### config.mk
export PLATFORM = asap7
export DESIGN_NAME = rect_blitter
export DESIGN_NICKNAME = d
export VERILOG_FILES = /design/src/rtl/microgame_gfx_pkg.sv /design/src/rtl/blit_cmd_fifo.sv /design/src/rtl/rect_blitter.sv
export SDC_FILE = /design/constraint.sdc
export NUM_CORES = 1
export LEC_CHECK = 0
export BUFFER_PORTS_ARGS = -buffer_cell BUFx2_ASAP7_75t_R
export CORE_MARGIN = 1
export CORE_UTILIZATION = 50
export CORNER = TC
export CTS_CLUSTER_DIAMETER = 8
export CTS_CLUSTER_SIZE = 10
export DETAILED_ROUTE_END_ITERATION = 6
export PLACE_DENSITY = 0.77
export SETUP_SLACK_MARGIN = 40.0
export SLEW_MARGIN = 5
export SYNTH_ARGS = -nofsm -noshare
export SYNTH_HDL_FRONTEND = slang
export SYNTH_SLANG_ARGS = --single-unit
### constraint.sdc
# times in ps, capacitances in fF
create_clock -name clk -period 480 [get_ports clk]
set_clock_uncertainty 20 [all_clocks]
set_input_delay 24 -clock clk [delete_from_list [all_inputs] [get_ports clk]]
set_output_delay 24 -clock clk [all_outputs]
set_load 2 [all_outputs]
### src/rtl/microgame_gfx_pkg.sv
// Shared graphics definitions: blitter FSM states, rect operand field
// positions (shared with the collision detector) and default screen size.
package microgame_gfx_pkg;

   typedef enum logic [1:0] {
      ST_IDLE = 2'd0,
      ST_LOAD = 2'd1,
      ST_DRAW = 2'd2
   } blit_state_e;

   localparam int RECT_X_MSB = 31;
   localparam int RECT_X_LSB = 24;
   localparam int RECT_Y_MSB = 23;
   localparam int RECT_Y_LSB = 16;
   localparam int RECT_W_MSB = 15;
   localparam int RECT_W_LSB = 8;
   localparam int RECT_H_MSB = 7;
   localparam int RECT_H_LSB = 0;

   localparam int SCREEN_W_DEF = 256;
   localparam int SCREEN_H_DEF = 256;

endpackage

### src/rtl/blit_cmd_fifo.sv
// Synchronous command FIFO; head entry is visible on rdata_o while non-empty.
module blit_cmd_fifo #(
   parameter int DEPTH = 4,
   parameter int WIDTH = 40
) (
   input  logic                     clk,
   input  logic                     rst_n,
   input  logic                     push_i,
   input  logic [WIDTH-1:0]         wdata_i,
   input  logic                     pop_i,
   output logic [WIDTH-1:0]         rdata_o,
   output logic                     full_o,
   output logic                     empty_o,
   output logic [$clog2(DEPTH):0]   count_o
);

   localparam int AW = $clog2(DEPTH);
   localparam logic [AW:0] FULL_CNT = (AW+1)'(DEPTH);

   logic [WIDTH-1:0] mem_q [DEPTH];
   logic [AW-1:0]    wr_ptr_q, rd_ptr_q;
   logic [AW:0]      count_q, count_d;

   always_comb begin
      count_d = count_q;
      case ({push_i, pop_i})
         2'b10:   count_d = count_q + (AW+1)'(1);
         2'b01:   count_d = count_q - (AW+1)'(1);
         default: count_d = count_q;
      endcase
   end

   always_ff @(posedge clk or negedge rst_n) begin
      if (!rst_n) begin
         wr_ptr_q <= '0;
         rd_ptr_q <= '0;
         count_q  <= '0;
      end else begin
         // Power-of-two depth lets the pointers wrap naturally.
         if (push_i) wr_ptr_q <= wr_ptr_q + AW'(1);
         if (pop_i)  rd_ptr_q <= rd_ptr_q + AW'(1);
         count_q <= count_d;
      end
   end

   always_ff @(posedge clk) begin
      if (push_i) mem_q[wr_ptr_q] <= wdata_i;
   end

   assign rdata_o = mem_q[rd_ptr_q];
   assign full_o  = (count_q == FULL_CNT);
   assign empty_o = (count_q == '0);
   assign count_o = count_q;

endmodule

### src/rtl/rect_blitter.sv
// Rectangle-fill engine: queues draw commands and writes one clipped pixel
// per cycle into the framebuffer, honouring framebuffer back-pressure.
module rect_blitter
   import microgame_gfx_pkg::*;
#(
   parameter int FIFO_DEPTH  = 4,
   parameter int COLOR_WIDTH = 8,
   parameter int SCREEN_W    = SCREEN_W_DEF,
   parameter int SCREEN_H    = SCREEN_H_DEF
) (
   input  logic                   clk,
   input  logic                   rst_n,
   input  logic                   cmd_valid,
   output logic                   cmd_ready,
   input  logic [31:0]            cmd_rect,
   input  logic [COLOR_WIDTH-1:0] cmd_color,
   output logic                   fb_we,
   output logic [15:0]            fb_addr,
   output logic [COLOR_WIDTH-1:0] fb_wdata,
   input  logic                   fb_stall,
   output logic                   busy
);

   localparam int EW = 32 + COLOR_WIDTH;
   localparam int CW = $clog2(FIFO_DEPTH) + 1;
   localparam logic [CW-1:0] CNT_ONE = CW'(1);
   localparam logic [8:0]    SW9 = 9'(SCREEN_W);
   localparam logic [8:0]    SH9 = 9'(SCREEN_H);

   logic [EW-1:0]  head;
   logic           full, empty, push, pop;
   logic [CW-1:0]  fifo_cnt;

   blit_state_e            state_q, state_d;
   logic [7:0]             x0_q, x0_d, y0_q, y0_d, w_q, w_d, h_q, h_d;
   logic [7:0]             cx_q, cx_d, cy_q, cy_d;
   logic [COLOR_WIDTH-1:0] col_q, col_d;

   logic [8:0] px, py;
   logic       in_screen, advance, more_after_pop;
   logic [7:0] hw, hh;

   assign push      = cmd_valid && !full;
   assign cmd_ready = !full;

   blit_cmd_fifo #(
      .DEPTH (FIFO_DEPTH),
      .WIDTH (EW)
   ) u_fifo (
      .clk     (clk),
      .rst_n   (rst_n),
      .push_i  (push),
      .wdata_i ({cmd_color, cmd_rect}),
      .pop_i   (pop),
      .rdata_o (head),
      .full_o  (full),
      .empty_o (empty),
      .count_o (fifo_cnt)
   );

   // 9-bit sums so that a rectangle running off the right/bottom edge clips
   // instead of wrapping back to column/row 0.
   assign px        = {1'b0, x0_q} + {1'b0, cx_q};
   assign py        = {1'b0, y0_q} + {1'b0, cy_q};
   assign in_screen = (px < SW9) && (py < SH9);

   assign fb_we    = (state_q == ST_DRAW) && in_screen;
   assign fb_addr  = {py[7:0], px[7:0]};
   assign fb_wdata = col_q;
   assign busy     = !empty || (state_q != ST_IDLE);

   // Clipped pixels never wait on the framebuffer.
   assign advance        = (state_q == ST_DRAW) && !(fb_we && fb_stall);
   assign more_after_pop = !empty && (fifo_cnt != CNT_ONE);
   assign hw             = head[RECT_W_MSB:RECT_W_LSB];
   assign hh             = head[RECT_H_MSB:RECT_H_LSB];

   always_comb begin
      state_d = state_q;
      x0_d    = x0_q;
      y0_d    = y0_q;
      w_d     = w_q;
      h_d     = h_q;
      col_d   = col_q;
      cx_d    = cx_q;
      cy_d    = cy_q;
      pop     = 1'b0;
      case (state_q)
         ST_IDLE: begin
            if (!empty) state_d = ST_LOAD;
         end
         ST_LOAD: begin
            pop   = 1'b1;
            x0_d  = head[RECT_X_MSB:RECT_X_LSB];
            y0_d  = head[RECT_Y_MSB:RECT_Y_LSB];
            w_d   = hw;
            h_d   = hh;
            col_d = head[EW-1:32];
            cx_d  = '0;
            cy_d  = '0;
            if (hw == '0 || hh == '0)
               state_d = more_after_pop ? ST_LOAD : ST_IDLE;
            else
               state_d = ST_DRAW;
         end
         ST_DRAW: begin
            if (advance) begin
               if (cx_q == w_q - 8'd1) begin
                  cx_d = '0;
                  cy_d = cy_q + 8'd1;
                  if (cy_q == h_q - 8'd1)
                     state_d = empty ? ST_IDLE : ST_LOAD;
               end else begin
                  cx_d = cx_q + 8'd1;
               end
            end
         end
         default: state_d = ST_IDLE;
      endcase
   end

   always_ff @(posedge clk or negedge rst_n) begin
      if (!rst_n) begin
         state_q <= ST_IDLE;
         x0_q    <= '0;
         y0_q    <= '0;
         w_q     <= '0;
         h_q     <= '0;
         col_q   <= '0;
         cx_q    <= '0;
         cy_q    <= '0;
      end else begin
         state_q <= state_d;
         x0_q    <= x0_d;
         y0_q    <= y0_d;
         w_q     <= w_d;
         h_q     <= h_d;
         col_q   <= col_d;
         cx_q    <= cx_d;
         cy_q    <= cy_d;
      end
   end

endmodule

Yosys cells after proc, flatten, opt, wreduce, memory -nomap -nowiden --
Memories as Yosys holds them, arrays and structs flattened. Cells that the tools add are included.
Storage, ports and cells: flip-flop bits (word level) 65, bits in latches 0, RAM bits 160, ROM bits 0, output and inout port bits 27, memories 1
Memories:
- u_fifo.mem_q | depth 4, bits a word 40, rd ports 1, clocked after memory_dff 0, write ports 1, RTL line blit_cmd_fifo.sv:20 | logic [WIDTH-1:0] mem_q [DEPTH];
Operators by class: add/subtract/negate cells 10, $mul 0, divide/modulo/power cells 0, $lt $le $gt $ge 2, eq/ne operators 12, shift-type cells 0, multiplexer cells 18, bitwise gates (word level) 0, reduce and logical (&&, ||, !) cells 21
Operators with widths (count):
- $mux W8 | 4
- $pmux W8 S2 | 2
- $add A8 B8 Y9 | 2
- $lt A9 B9 Y1 const B | 2
- $add A8 B1 Y8 const B | 2
- $eq A8 B8 Y1 | 2
- $logic_not A8 Y1 | 2
- $sub A8 B1 Y8 const B | 2
- $mux W2 | 5
- $logic_and A1 B1 Y1 | 6
- $pmux W2 S3 | 1
- $pmux W3 S2 | 1
- $reduce_bool A2 Y1 | 3
- $mux W1 | 5
- $add A2 B1 Y2 const B | 2
- $eq A2 B1 Y1 const B | 2
- $eq A2 B2 Y1 const B | 2
- $ne A2 B1 Y1 const B | 2
- $ne A2 B2 Y1 const B | 2
- $reduce_and A4 Y1 | 1
- $add A3 B1 Y3 const B | 1
- $eq A3 B3 Y1 const B | 1
- $logic_not A1 Y1 | 3
- $logic_not A3 Y1 | 1
- 6 further kinds | 7

Longest topological paths before layout --
Gate-level depths: netlist of run 1.
depth after elaboration 9, gate-level depth with buffers 10

Modules after synthesis --
Synthesis of run 1 repeated with hierarchy kept, for this count alone.
Unflattened totals: cells, all modules 1273, area total of the unflattened synthesis 171.330 um2
By module, submodules not included:
- blit_cmd_fifo | times used 1, cells an instance 861, area an instance 113.666 um2, sequential area each 49.310 um2
- rect_blitter | times used 1, cells an instance 412, area an instance 57.664 um2, sequential area each 21.987 um2

Least setup slack after synthesis of run 1 --
No wires, ideal clock.
path type register to register, from reg cx_q[1], to reg cx_q[2], setup time 27.9 ps, data arrival time 361.4 ps, required time 432.1 ps, slack 70.6 ps, stages on the path, launching flop included 10, path buffers 1, clock period less this slack 409.4 ps, cells stage by stage DFFASRHQNx1 > INVx1 > FAx1 > MAJx2 > OA221x2 > OR3x1 > AO32x2 > BUFx6f > OR5x1 > OAI21x1
On the way: word-level cells in the longest chain between the ends 9, elaborated cells on any way between the ends 14, classes of those cells 2 x add/sub; 1 x order compare; 2 x eq/ne; 3 x mux; 6 x reduce/logical
RTL lines:
- start: declaration | RTL line rect_blitter.sv:36 | logic [7:0] cx_q, cx_d, cy_q, cy_d;
- start signal: assignment | RTL line rect_blitter.sv:130 | cx_q <= '0;
- start signal: assignment | RTL line rect_blitter.sv:139 | cx_q <= cx_d;
- $add A8 B8 Y9 | RTL line rect_blitter.sv:63 | assign px = {1'b0, x0_q} + {1'b0, cx_q};
- $lt A9 B9 Y1 | RTL line rect_blitter.sv:65 | assign in_screen = (px < SW9) && (py < SH9);
- $logic_and A1 B1 Y1 | RTL line rect_blitter.sv:65
- $logic_and A1 B1 Y1 | RTL line rect_blitter.sv:67 | assign fb_we = (state_q == ST_DRAW) && in_screen;
- $logic_and A1 B1 Y1 | RTL line rect_blitter.sv:73 | assign advance = (state_q == ST_DRAW) && !(fb_we && fb_stall);
- $logic_not A1 Y1 | RTL line rect_blitter.sv:73
- $logic_and A1 B1 Y1 | RTL line rect_blitter.sv:73
- $ne A2 B2 Y1 (no line)
- $reduce_and A2 Y1 (no line)
Several ways; a longest one is shown, not always the timed one. The select of a mux whose other input is x is not followed. A chain may end at the register's enable or synchronous reset.

Worst setup path after layout of run 1 --
from reg cy_q[1], to out fb_addr[15]
On the way: word-level cells in the longest chain between the ends 1
RTL lines:
- start: declaration | RTL line rect_blitter.sv:36
- start signal: assignment | RTL line rect_blitter.sv:140 | cy_q <= cy_d;
- $add A8 B8 Y9 | RTL line rect_blitter.sv:64 | assign py = {1'b0, y0_q} + {1'b0, cy_q};
- end: declaration | RTL line rect_blitter.sv:18 | output logic [15:0] fb_addr,
No other way between the ends.

==> summary.md, run 1 <==
The flow ran to the end, and the final reports show no timing, DRC or antenna violations. Clock latency on the worst-skew pair, taken at its later pin, is 100 ps. Data on the critical path arrives at its endpoint at 432 ps. The logs give 4 for the number of iterations in the first detailed-routing pass and 1 for the count of H-tree levels built during CTS. Type of the worst setup path: register to output pin. STA puts the critical path data required time at 436 ps.

The power density normalized to cell area was 12500 nW/um^2. The logs give 0 for the detailed-route DRC error count and 2.45 ps for the final-layout worst hold slack. In this run the worst path has a maximum fanout of 2. Startpoint of the most critical register-to-register path: cy_q[5]. The tools report the portion of the post-synthesis area used by sequential elements as 0.437.

The max-slew violation count is 0. The total global-route track usage is 0.0966. Across the run, the number of max-cap violations was 0. For this run, the top clock speed supported by timing is 2.10 GHz.

The area growth from synthesis to layout is 20.0%. In the routed layout, each cell is associated on average with a via count of 6.91. Endpoint kind of the worst setup timing path: an output pin. The synthesized instance count came out at 1204.

For this block, the routed nets add up to 3250 um of wire. The number of stages on the worst hold path works out to 6. Entering global routing, the biggest net connects 82 pins.

The fraction of layout cells with a size suffix above 1 was 0.383; the top-level port count was 71. Ranked by total cell area, the synthesized netlist is headed by DFFHQNx1_ASAP7_75t_R, DFFASRHQNx1_ASAP7_75t_R, AO21x1_ASAP7_75t_R. TritonCTS built the clock tree.

Setup slack on the critical path of the routed design comes to 3.62 ps. The number of endpoints failing setup at the final stage is 0, and the initial core utilization is 0.508. The leakage power total came out at 167 nW.

Clock tree synthesis inserted a total of 26 buffers. Dividing the detail-routed wire length by the instance count gives 1.91 um. The die covers 403 um^2.

After floorplanning, the core was divided into 66 placement rows. In the detailed route, the total length drawn on M4 is 356 um. The worst register-to-register path has a depth of 6.

The tools report the worst ir drop on vdd as 4750 uV. In this run the deepest clock path goes through 3 buffers. For the worst-case headroom to the max-slew limit, the log shows 0.335. Setup repair after global routing could not meet its margin everywhere.

The wire length of the first global-routing pass is 5230 um, and the clock-pin slew reported for the worst setup and hold paths after clock tree synthesis is 16 ps. The tools report the total chip power as 2.44 mW. The end-of-flow core utilization came out at 0.610.

The library cell used as clock root buffer is BUFx4_ASAP7_75t_R. A synthesized cell averages 0.136 um^2. In this run the tool buffered the top-level ports with 70 buffer cells. The placed instances occupy a cell area of 170 um^2.

The total number of yosys warnings was 1; the net total in the final layout was 1609. The internal reg-to-reg setup slack is 73 ps. The post-detailed-route count of antenna-violating nets was 0. Detailed placement ended at an HPWL of 1970 um. The last weighted congestion value of the routability-driven placer was 0.588; the die boundary width was 20.1 um.

The critical register-to-register path endpoint is cx_q[4]. For the hold violation total from the final report, the log shows 0. Counting flops and latches in the post-synthesis netlist gives 225. The area share of the largest cell type after synthesis was 0.286.

With fillers left out, the area of the finished cells amounts to 196 um^2. The detailed-routed wire length on M3 came out at 1600 um. 0 antenna diodes ended up in the layout. Type of origin of the critical path: a register. The min-delay analysis places its worst path in the category primary input to register. In this run the most critical hold path is launched from cmd_rect[18]. For this run, the leading register cell type out of synthesis is DFFHQNx1_ASAP7_75t_R. The netlist uses 45 different library cells.

The detailed router finished its first iteration with 340 violations. The tools report the M2 wire length as 1220 um. The share of async-settable or async-resettable flops after synthesis is 0.289.

The run gives 60.3 ps as the setup slack at placement. Minimum clock period after layout: 476 ps. Across all layers, the routed design uses 11807 vias.

The total overflow left after global routing is 0. DFFHQNx1_ASAP7_75t_R takes more of the synthesized area than any other cell. The final period utilization is 0.992. The placeable core region was 321 um^2. The clock net in this run drives a total of 225 sinks. The floorplan step set the die height to 20.1 um. The measured slew at the worst slew-check pin is 213 ps, and the number of global-route vias before repair is 10976. The worst hold path terminates at u_fifo.mem_q[3][18]. The cell area that synthesis handed to floorplanning was 163 um^2.
## sequential cells by signal, summed over array words and instances (netlist names)
signal           flops
y0_q                 8
u_fifo.wr_ptr_q      2
h_q                  8
u_fifo.rd_ptr_q      2
state_q              2
cx_q                 8
u_fifo.count_o       3
fb_wdata             8
x0_q                 8
u_fifo.mem_q       160
cy_q                 8
w_q                  8
## worst max-delay path, cell delays in order, from the launching register on
cell and delay [ps]:
DFFASRHQNx1_ASAP7_75t_R 67, INVx2_ASAP7_75t_R 19, FAx1_ASAP7_75t_R 26, INVx1_ASAP7_75t_R 20
FAx1_ASAP7_75t_R 28, MAJx2_ASAP7_75t_R 37, MAJx2_ASAP7_75t_R 31, MAJx2_ASAP7_75t_R 29
MAJx2_ASAP7_75t_R 28, XNOR2x2_ASAP7_75t_R 30, BUFx6f_ASAP7_75t_R 16
## cells in the mapped netlist, types with 8 or more instances
library cell and number:
AND2x2_ASAP7_75t_R 52, AND3x1_ASAP7_75t_R 17, AO21x1_ASAP7_75t_R 197, AO221x1_ASAP7_75t_R 14, AO32x1_ASAP7_75t_R 8, AOI211x1_ASAP7_75t_R 14, AOI21x1_ASAP7_75t_R 26, BUFx2_ASAP7_75t_R 76
DFFASRHQNx1_ASAP7_75t_R 65, DFFHQNx1_ASAP7_75t_R 160, INVx1_ASAP7_75t_R 112, MAJx2_ASAP7_75t_R 13, NAND2x1_ASAP7_75t_R 51, NOR2x1_ASAP7_75t_R 176, OA211x2_ASAP7_75t_R 48, OA21x2_ASAP7_75t_R 25
OAI21x1_ASAP7_75t_R 8, OR3x1_ASAP7_75t_R 28, OR4x1_ASAP7_75t_R 8, XNOR2x2_ASAP7_75t_R 34, XOR2x2_ASAP7_75t_R 15
## cells by family (layout without fill, tap and decap cells)
| logic type | count (synthesis) | in the layout | synth area share |
|---|---|---|---|
| simple gates | 358 | 358 | 0.197 |
| compound gates | 357 | 357 | 0.232 |
| flops | 225 | 225 | 0.437 |
| buf+inv | 197 | 505 | 0.0707 |
| xor+xnor | 49 | 49 | 0.0481 |
| fa+ha+maj | 17 | 17 | 0.0154 |
| other cells | 1 | 65 | 0.000268 |
## area by class of cell
cell class,count,area (um^2)
clock buffers,43,6.11
fillers,1541,125
inverters,112,4.96
multi-input cells,781,80.4
flip-flops and latches,225,71.3
well taps,132,3.85
tie cells,65,2.84
repair buffers,350,26.5
## power by group
group          internal (mW)  leakage [nW]  switching [mW]
logic                  0.525           110           0.394
clock network          0.233          7.96           0.189
registers              0.929          49.0           0.174
## cell usage in the layout (no fill, tap or decap), types with 26 or more instances in the layout
| cell | n |
|---|---|
| AO21x1_ASAP7_75t_R | 197 |
| OA211x2_ASAP7_75t_R | 48 |
| OR3x1_ASAP7_75t_R | 28 |
| AND2x2_ASAP7_75t_R | 52 |
| DFFHQNx1_ASAP7_75t_R | 160 |
| NOR2x1_ASAP7_75t_R | 176 |
| BUFx2_ASAP7_75t_R | 330 |
| NAND2x1_ASAP7_75t_R | 51 |
| DFFASRHQNx1_ASAP7_75t_R | 65 |
| TIEHIx1_ASAP7_75t_R | 65 |
| AOI21x1_ASAP7_75t_R | 26 |
| XNOR2x2_ASAP7_75t_R | 34 |
| INVx1_ASAP7_75t_R | 108 |
## worst max path at each step
stage	slack, ps	from	endpoint	depth (start not counted)
2_1_floorplan	71	cx_q[1]	cx_q[2]	9
3_3_place_gp	64	cx_q[1]	cx_q[2]	8
3_5_place_dp	60	cx_q[1]	cx_q[2]	8
4_1_cts	-8	y0_q[0]	fb_addr[15]	10
5_1_grt	-12	cx_q[0]	fb_addr[7]	10
6_report	4	cy_q[1]	fb_addr[15]	10
## metal layers
metal / vias to the layer above / part of all wire / GRT usage
M6: 0 / 0 / 0
M2: 6355 / 0.37 / 0.235
M3: 700 / 0.49 / 0.199
M4: 79 / 0.11 / 0.0165
M7: - / 0 / 0
M1: 4673 / - / -
M5: 0 / 0.024 / 0.0188
## stage by stage
stage	TNS (ps)	std cells
after floorplan	0	1268
after global placement	0	1400
after detailed placement	0	1400
after CTS	-9.64	1702
after global routing	-20.7	1708
final	0	1708
## timing repair
item / 4_1_cts / 5_1_grt
resized for setup: 5 / 8
setup buffers: 8 / 5
hold buffers: 251 / 1
pin swaps: 6 / 9
hold endpoints to repair: 206 / 3
endpoints found under the setup margin: 8 / 6
No activity file was read; power rests on OpenSTA's default activity.
==> run 2: changes to the inputs <==
Settings changed: SETUP_SLACK_MARGIN 40.0 to unset.
==> summary.md, run 2 (synthesis results as in run 1) <==
The run finished with clean final reports. The internal reg-to-reg setup slack is 72 ps (was 73 ps). For the required time of the critical path, the log shows 436 ps (about the same). The maximum clock path buffer count is 3 (unchanged), and the measured slew at the worst slew-check pin is 216 ps (was 213 ps).

The flip-flop count of the largest register after layout came out at 160 (unchanged). Total chip power: 2.44 mW (about the same). The type of the worst setup path was register to output pin (unchanged). The die boundary width works out to 20.1 um (unchanged). Top-level port count: 71 (unchanged).

The run gives 0 (unchanged) as the hold violation total from the final report. The run gives 3.19 ps (was 2.45 ps) as the final-layout worst hold slack. The worst ir drop on vdd was 4750 uV (about the same).

For the first-iteration detailed-routing DRC count, the log shows 332 (was 340). The via count normalized by instance count is 6.91 (about the same), and the combinational power share is 0.375 (was 0.376). The run gives 82 (unchanged) as the pin count of the biggest net entering global routing. The last weighted congestion value of the routability-driven placer came out at 0.588 (unchanged). Leading cell type in the layout, fill and taps excluded: BUFx2_ASAP7_75t_R (unchanged). The tools report the post-detailed-route count of antenna-violating nets as 0 (unchanged).

Power density normalized to cell area: 12500 nW/um^2 (about the same). Type of the most critical hold path: primary input to register (unchanged). The run gives 1.68 mW (was 1.69 mW) as the cell internal power dissipation. The initial core utilization is 0.508 (unchanged). The logs give 0 (unchanged) for the detailed-route DRC error count and 4 (unchanged) for the number of iterations in the first detailed-routing pass. The tools report the M2 wire length as 1230 um (was 1220 um).

The register containing the most flip-flops in the final layout is u_fifo.mem_q (unchanged). Highest attainable clock frequency: 2.10 GHz (about the same). The M4 routed wirelength is 342 um (was 356 um).

The placeable core region is 321 um^2 (unchanged), and the clock-pin slew reported for the worst setup and hold paths after clock tree synthesis is 16 ps (about the same). The biggest cell delay along the critical path was 67 ps (about the same); the clock buffer count from CTS was 26 (unchanged). Fraction of layout cells with a size suffix above 1: 0.382 (was 0.383). Setup repair after global routing could not meet its margin everywhere.

Most frequent cells in the layout: BUFx2_ASAP7_75t_R, AO21x1_ASAP7_75t_R, NOR2x1_ASAP7_75t_R (unchanged). The final period utilization works out to 0.992 (about the same). The net switching power came out at 757 uW (about the same). Critical path's most frequent cell: MAJx2_ASAP7_75t_R (unchanged). The wire length of the first global-routing pass came out at 5230 um (about the same). The global route total overflow was 0 (unchanged). The logs give 1607 (was 1609) for the net total in the final layout and 166 nW (was 167 nW) for the leakage power total.

The biggest fanout along the worst timing path was 2 (unchanged); the post-DP HPWL was 1970 um (unchanged). The height of the die is 20.1 um (unchanged), and the number of global-route vias before repair is 10973 (was 10976). The antenna diode instance count was 0 (unchanged). TritonCTS built the clock tree. Later-pin clock latency in the skew report: 100 ps (about the same).

The worst-case headroom to the max-slew limit came out at 0.324 (was 0.335). The minimum clock period after layout works out to 476 ps (about the same). The number of fillers in the final layout is 1544 (was 1541), and the fraction of power spent switching nets is 0.310 (about the same). The run gives 432 ps (about the same) as the arrival time at the worst endpoint. The end-of-flow core utilization is 0.609 (was 0.610). The relative contribution of the clock network to total power is 0.173 (about the same). Library cell used as clock root buffer: BUFx4_ASAP7_75t_R (unchanged). The detail-routed net length per standard cell is 1.91 um (about the same). The port buffer count is 70 (unchanged).

The total global-route track usage is 0.0966 (about the same), and the full die area is 403 um^2 (unchanged). Worst path cell trace: INVx2 -> FAx1 -> INVx1 -> FAx1 -> MAJx2 -> MAJx2 -> MAJx2 -> MAJx2 -> XNOR2x2 -> BUFx6f (unchanged). The count of standard-cell rows was 66 (unchanged); the count of H-tree levels built during CTS was 1 (unchanged). The logs give 0 (unchanged) for the max-slew violation count and 225 (unchanged) for the number of sinks on the clock net. The tools report the total routed wirelength as 3250 um (about the same). The area added between synthesis and finish works out to 19.8% (was 20.0%). Cell type of the slowest stage on the worst timing path: DFFASRHQNx1_ASAP7_75t_R (unchanged). The endpoint kind of the worst setup timing path is an output pin (unchanged). The type of origin of the critical path is a register (unchanged). The tools report the number of vias in the routed layout as 11788 (was 11807). The detailed-routed wire length on M3 was 1590 um (was 1600 um); the number of endpoints failing setup at the final stage was 0 (unchanged). Part of the total power dissipated in sequential elements: 0.452 (was 0.451). The reported max-cap violation count is 0 (unchanged).
run 2: changes by cell type in the layout (fill, tap and decap cells not counted):
cell and change:
BUFx3_ASAP7_75t_R -4, BUFx6f_ASAP7_75t_R -2, BUFx2_ASAP7_75t_R +4
run 2: layout make-up:
class,instances,area [um^2],share of cell area
inverter,112,4.96,0.0253
clock buffer,43,6.11,0.0312
tap,132,3.85,0.0197
sequential,225,71.3,0.364
timing repair buffer,348,26.2,0.134
tie,65,2.84,0.0145
multi-input combinational,781,80.4,0.411
run 2: critical path: cells and delay by family, from the launching register on:
family | cells | cell delay, ps
buffers and inverters | 3 | 55
flip-flops | 1 | 67
XOR/XNOR | 1 | 30
adder cells (fa/ha/maj) | 6 | 180
run 2: stage by stage:
stage               setup WS (ps)  cells  cell area [um^2]  setup TNS (ps)
finish                       3.66   1706               196               0
global placement             63.9   1400               170               0
global route                -11.6   1706               196           -22.2
detailed placement           60.3   1400               170               0
CTS                         -7.89   1701               195           -9.74
floorplan                    70.6   1268               166               0
run 2: worst paths after layout:
kind | from | endpoint | depth (start not counted)
max | cy_q[1] | fb_addr[15] | 10
min | cmd_rect[18] | u_fifo.mem_q[3][18] | 6
max reg2reg | cy_q[5] | cx_q[4] | 6
min reg2reg | fb_wdata[0] | fb_wdata[0] | 1
max in group asynchronous | rst_n | h_q[1] | 6
min in group asynchronous | rst_n | cx_q[3] | 6
run 2: power groups by stage:
stage | sequential (mW) | clock [mW] | combinational, mW
floorplan | 1.09 | 0 | 0.748
global placement | 1.12 | 0 | 0.793
detailed placement | 1.12 | 0 | 0.803
CTS | 1.10 | 0.424 | 0.903
global route | 1.12 | 0.442 | 0.959
finish | 1.10 | 0.422 | 0.916
run 2: repair_timing:
action | CTS | global route
gates resized for setup | 3 | 4
hold buffers | 251 | 1
setup buffers | 7 | 4
setup endpoints to repair | 2 | 2
pin swaps | 4 | 6
hold endpoints to repair | 206 | 3
run 2: metal layers:
layer	track usage	part of all wire	up-vias
M2	0.235	0.38	6344
M1	-	-	4670
M5	0.0188	0.024	0
M4	0.0165	0.11	83
M7	0	0	-
M3	0.199	0.49	691
M6	0	0	0
==> run 3: changes to the inputs <==
--- a/config.mk
+++ b/config.mk
@@ -7,3 +7,3 @@
 export LEC_CHECK = 0
-export BUFFER_PORTS_ARGS = -buffer_cell BUFx2_ASAP7_75t_R
+export CORE_ASPECT_RATIO = 0.6
 export CORE_MARGIN = 1
@@ -14,3 +14,4 @@
 export DETAILED_ROUTE_END_ITERATION = 6
-export PLACE_DENSITY = 0.77
+export DONT_BUFFER_PORTS = 1
+export PLACE_DENSITY = 0.76
 export SLEW_MARGIN = 5
--- a/constraint.sdc
+++ b/constraint.sdc
@@ -5,2 +5,2 @@
 set_output_delay 24 -clock clk [all_outputs]
-set_load 2 [all_outputs]
+set_load 5 [all_outputs]
==> summary.md, run 3 (synthesis results as in run 1) <==
Leading cell type in the layout, fill and taps excluded: BUFx2_ASAP7_75t_R (unchanged). The run gives 0 (unchanged) as the detailed-route DRC error count. The biggest cell delay along the critical path is 66 ps (was 67 ps), and the summed negative setup slack over all endpoints is 0 ps (unchanged). The minimum clock period after layout was 476 ps (about the same); the full die area was 405 um^2 (was 403 um^2). Cell type of the slowest stage on the worst timing path: DFFASRHQNx1_ASAP7_75t_R (unchanged). For the wire length of the first global-routing pass, the log shows 5360 um (was 5230 um). The number of sinks on the clock net is 225 (unchanged). Most frequent cells in the layout: BUFx2_ASAP7_75t_R, AO21x1_ASAP7_75t_R, NOR2x1_ASAP7_75t_R (unchanged). The count of standard-cell rows is 51 (was 66), and the count of H-tree levels built during CTS is 1 (unchanged). The number of vias in the routed layout was 11975 (was 11788). The run gives 0 (unchanged) as the global route total overflow. The run gives 0 (unchanged) as the antenna diode instance count. The global routing M2 resource utilization is 0.257 (was 0.235), and the number of buffers and inverters on the critical path is 1 (was 3). The port buffer count works out to 0 (was 70). The biggest fanout along the worst timing path is 3 (was 2).

The maximum clock path buffer count came out at 3 (unchanged). The flip-flop count of the largest register after layout works out to 160 (unchanged). The global routing usage on M4 is 0.0278 (was 0.0165).

The type of the most critical hold path was primary input to register (unchanged). The detail-routed net length per standard cell was 2.07 um (was 1.91 um). The logs give 98 ps (was 100 ps) for the later-pin clock latency in the skew report and 0.509 (was 0.508) for the initial core utilization. The clock-pin slew reported for the worst setup and hold paths after clock tree synthesis was 12 ps (was 16 ps); the total routed wirelength was 3450 um (was 3250 um). The run gives 0.617 (was 0.609) as the end-of-flow core utilization. TritonCTS built the clock tree. The critical path's most frequent cell is MAJx2_ASAP7_75t_R (unchanged).

The via count normalized by instance count was 7.20 (was 6.91). Worst path cell trace: NOR2x1 -> FAx1 -> INVx1 -> FAx1 -> MAJx2 -> MAJx2 -> MAJx2 -> MAJx2 -> XNOR2x2 (was INVx2 -> FAx1 -> INVx1 -> FAx1 -> MAJx2 -> MAJx2 -> MAJx2 -> MAJx2 -> XNOR2x2 -> BUFx6f). The arrival time at the worst endpoint came out at 433 ps (was 432 ps). Last weighted congestion value of the routability-driven placer: 0.567 (was 0.588). The layer with the highest usage is M2 (unchanged). The placeable core region is 320 um^2 (was 321 um^2), and the max-slew violation count is 0 (unchanged). The kind of cell adding the most delay to the critical path is adder cells (unchanged).

The register containing the most flip-flops in the final layout is u_fifo.mem_q (unchanged). The library cell used as clock root buffer was BUFx8_ASAP7_75t_R (was BUFx4_ASAP7_75t_R). The type of the worst setup path is register to output pin (unchanged). The fraction of layout cells with a size suffix above 1 is 0.376 (was 0.382), and the post-detailed-route count of antenna-violating nets is 0 (unchanged). The run gives 0.189 (was 0.199) as the M3 usage.

The number of iterations in the first detailed-routing pass was 4 (unchanged); the die boundary width was 25.3 um (was 20.1 um). The final period utilization works out to 0.993 (was 0.992). The measured slew at the worst slew-check pin is 184 ps (was 216 ps). The clock buffer count from CTS is 26 (unchanged). The run gives 71 (unchanged) as the top-level port count. The type of origin of the critical path is a register (unchanged).

The flow ran to the end, and the final reports show no timing, DRC or antenna violations. The post-DP HPWL came out at 2130 um (was 1970 um). The net total in the final layout came out at 1593 (was 1607).

The run gives 436 ps (about the same) as the required time of the critical path. The worst-case headroom to the max-slew limit was 0.424 (was 0.324). The power density normalized to cell area works out to 13800 nW/um^2 (was 12500 nW/um^2). The pin count of the biggest net entering global routing was 82 (unchanged). The highest attainable clock frequency was 2.10 GHz (about the same); the area added between synthesis and finish was 21.1% (was 19.8%). The tools report the number of global-route vias before repair as 10532 (was 10973). The endpoint kind of the worst setup timing path was an output pin (unchanged).

The number of endpoints failing setup at the final stage came out at 0 (unchanged). The first-iteration detailed-routing DRC count is 321 (was 332). The total global-route track usage is 0.100 (was 0.0966). Setup repair after global routing could not meet its margin everywhere. The hold violation total from the final report is 0 (unchanged), and the leakage power total is 171 nW (was 166 nW). The worst ir drop on vdd is 4740 uV (was 4750 uV), and the reported max-cap violation count is 0 (unchanged). The height of the die was 16.0 um (was 20.1 um).
## run 3: cell count changes in the layout (fill, tap and decap cells not counted), moves of 2 or more
| cell | change |
|---|---|
| BUFx16f_ASAP7_75t_R | +23 |
| BUFx8_ASAP7_75t_R | -18 |
| BUFx2_ASAP7_75t_R | -12 |
| BUFx4_ASAP7_75t_R | -3 |
| BUFx6f_ASAP7_75t_R | -2 |
## run 3: power breakdown
part / total [mW] / leakage, nW / internal, mW / switching (mW)
Combinational: 0.988 / 107 / 0.549 / 0.439
Clock: 0.643 / 14.8 / 0.406 / 0.237
Sequential: 1.11 / 49.0 / 0.933 / 0.173
## run 3: metrics by stage
stage / setup slack [ps] / area [um^2] / instances / total power [mW] / hold WS (ps)
floorplan: 70.6 / 166 / 1268 / 1.86 / -17.2
global placement: 63.0 / 164 / 1303 / 1.91 / -13.8
detailed placement: 58.6 / 164 / 1303 / 1.92 / -13.7
CTS: -0.507 / 195 / 1623 / 2.71 / -86.4
global route: -11.1 / 198 / 1663 / 2.81 / 0.466
finish: 3.50 / 198 / 1663 / 2.74 / 2.20
## run 3: layout make-up
type,instances,area [um^2]
Tap cell,102,2.97
Clock inverter,1,0.554
Fill cell,1493,123
Timing Repair Buffer,334,25.2
Inverter,112,4.94
Tie cell,65,2.84
Sequential cell,225,71.3
Multi-Input combinational cell,781,80.4
Clock buffer,43,9.51
## run 3: worst paths after layout
path	start	depth (start not counted)	slack, ps	to
max in group asynchronous	rst_n	7	372	y0_q[3]
hold reg to reg	fb_wdata[5]	1	38	fb_wdata[5]
min in group asynchronous	rst_n	7	11	fb_wdata[0]
setup reg to reg	y0_q[5]	6	69	cx_q[2]
setup / recovery	x0_q[0]	9	4	fb_addr[7]
hold / removal	cmd_rect[4]	6	2	u_fifo.mem_q[1][4]
## run 3: routing by layer
metal	vias to the layer above	wire length, um
M7	-	0
M6	0	0
M5	0	96
M4	106	387
M3	772	1570
M2	6455	1390
M1	4642	-
## run 3: worst min-delay path, cell delays in order
cell and delay [ps]:
BUFx2_ASAP7_75t_R 15, BUFx2_ASAP7_75t_R 17, BUFx2_ASAP7_75t_R 17, BUFx2_ASAP7_75t_R 17, BUFx2_ASAP7_75t_R 20, AO21x1_ASAP7_75t_R 21
## run 3: repair_timing
| action | 4_1_cts | 5_1_grt |
|---|---|---|
| setup endpoints to repair | 2 | 2 |
| hold buffers | 271 | 37 |
| hold endpoints to repair | 248 | 56 |
| pin swaps | 0 | 8 |
| setup buffers | 5 | 3 |
| gates cloned | 0 | 0 |
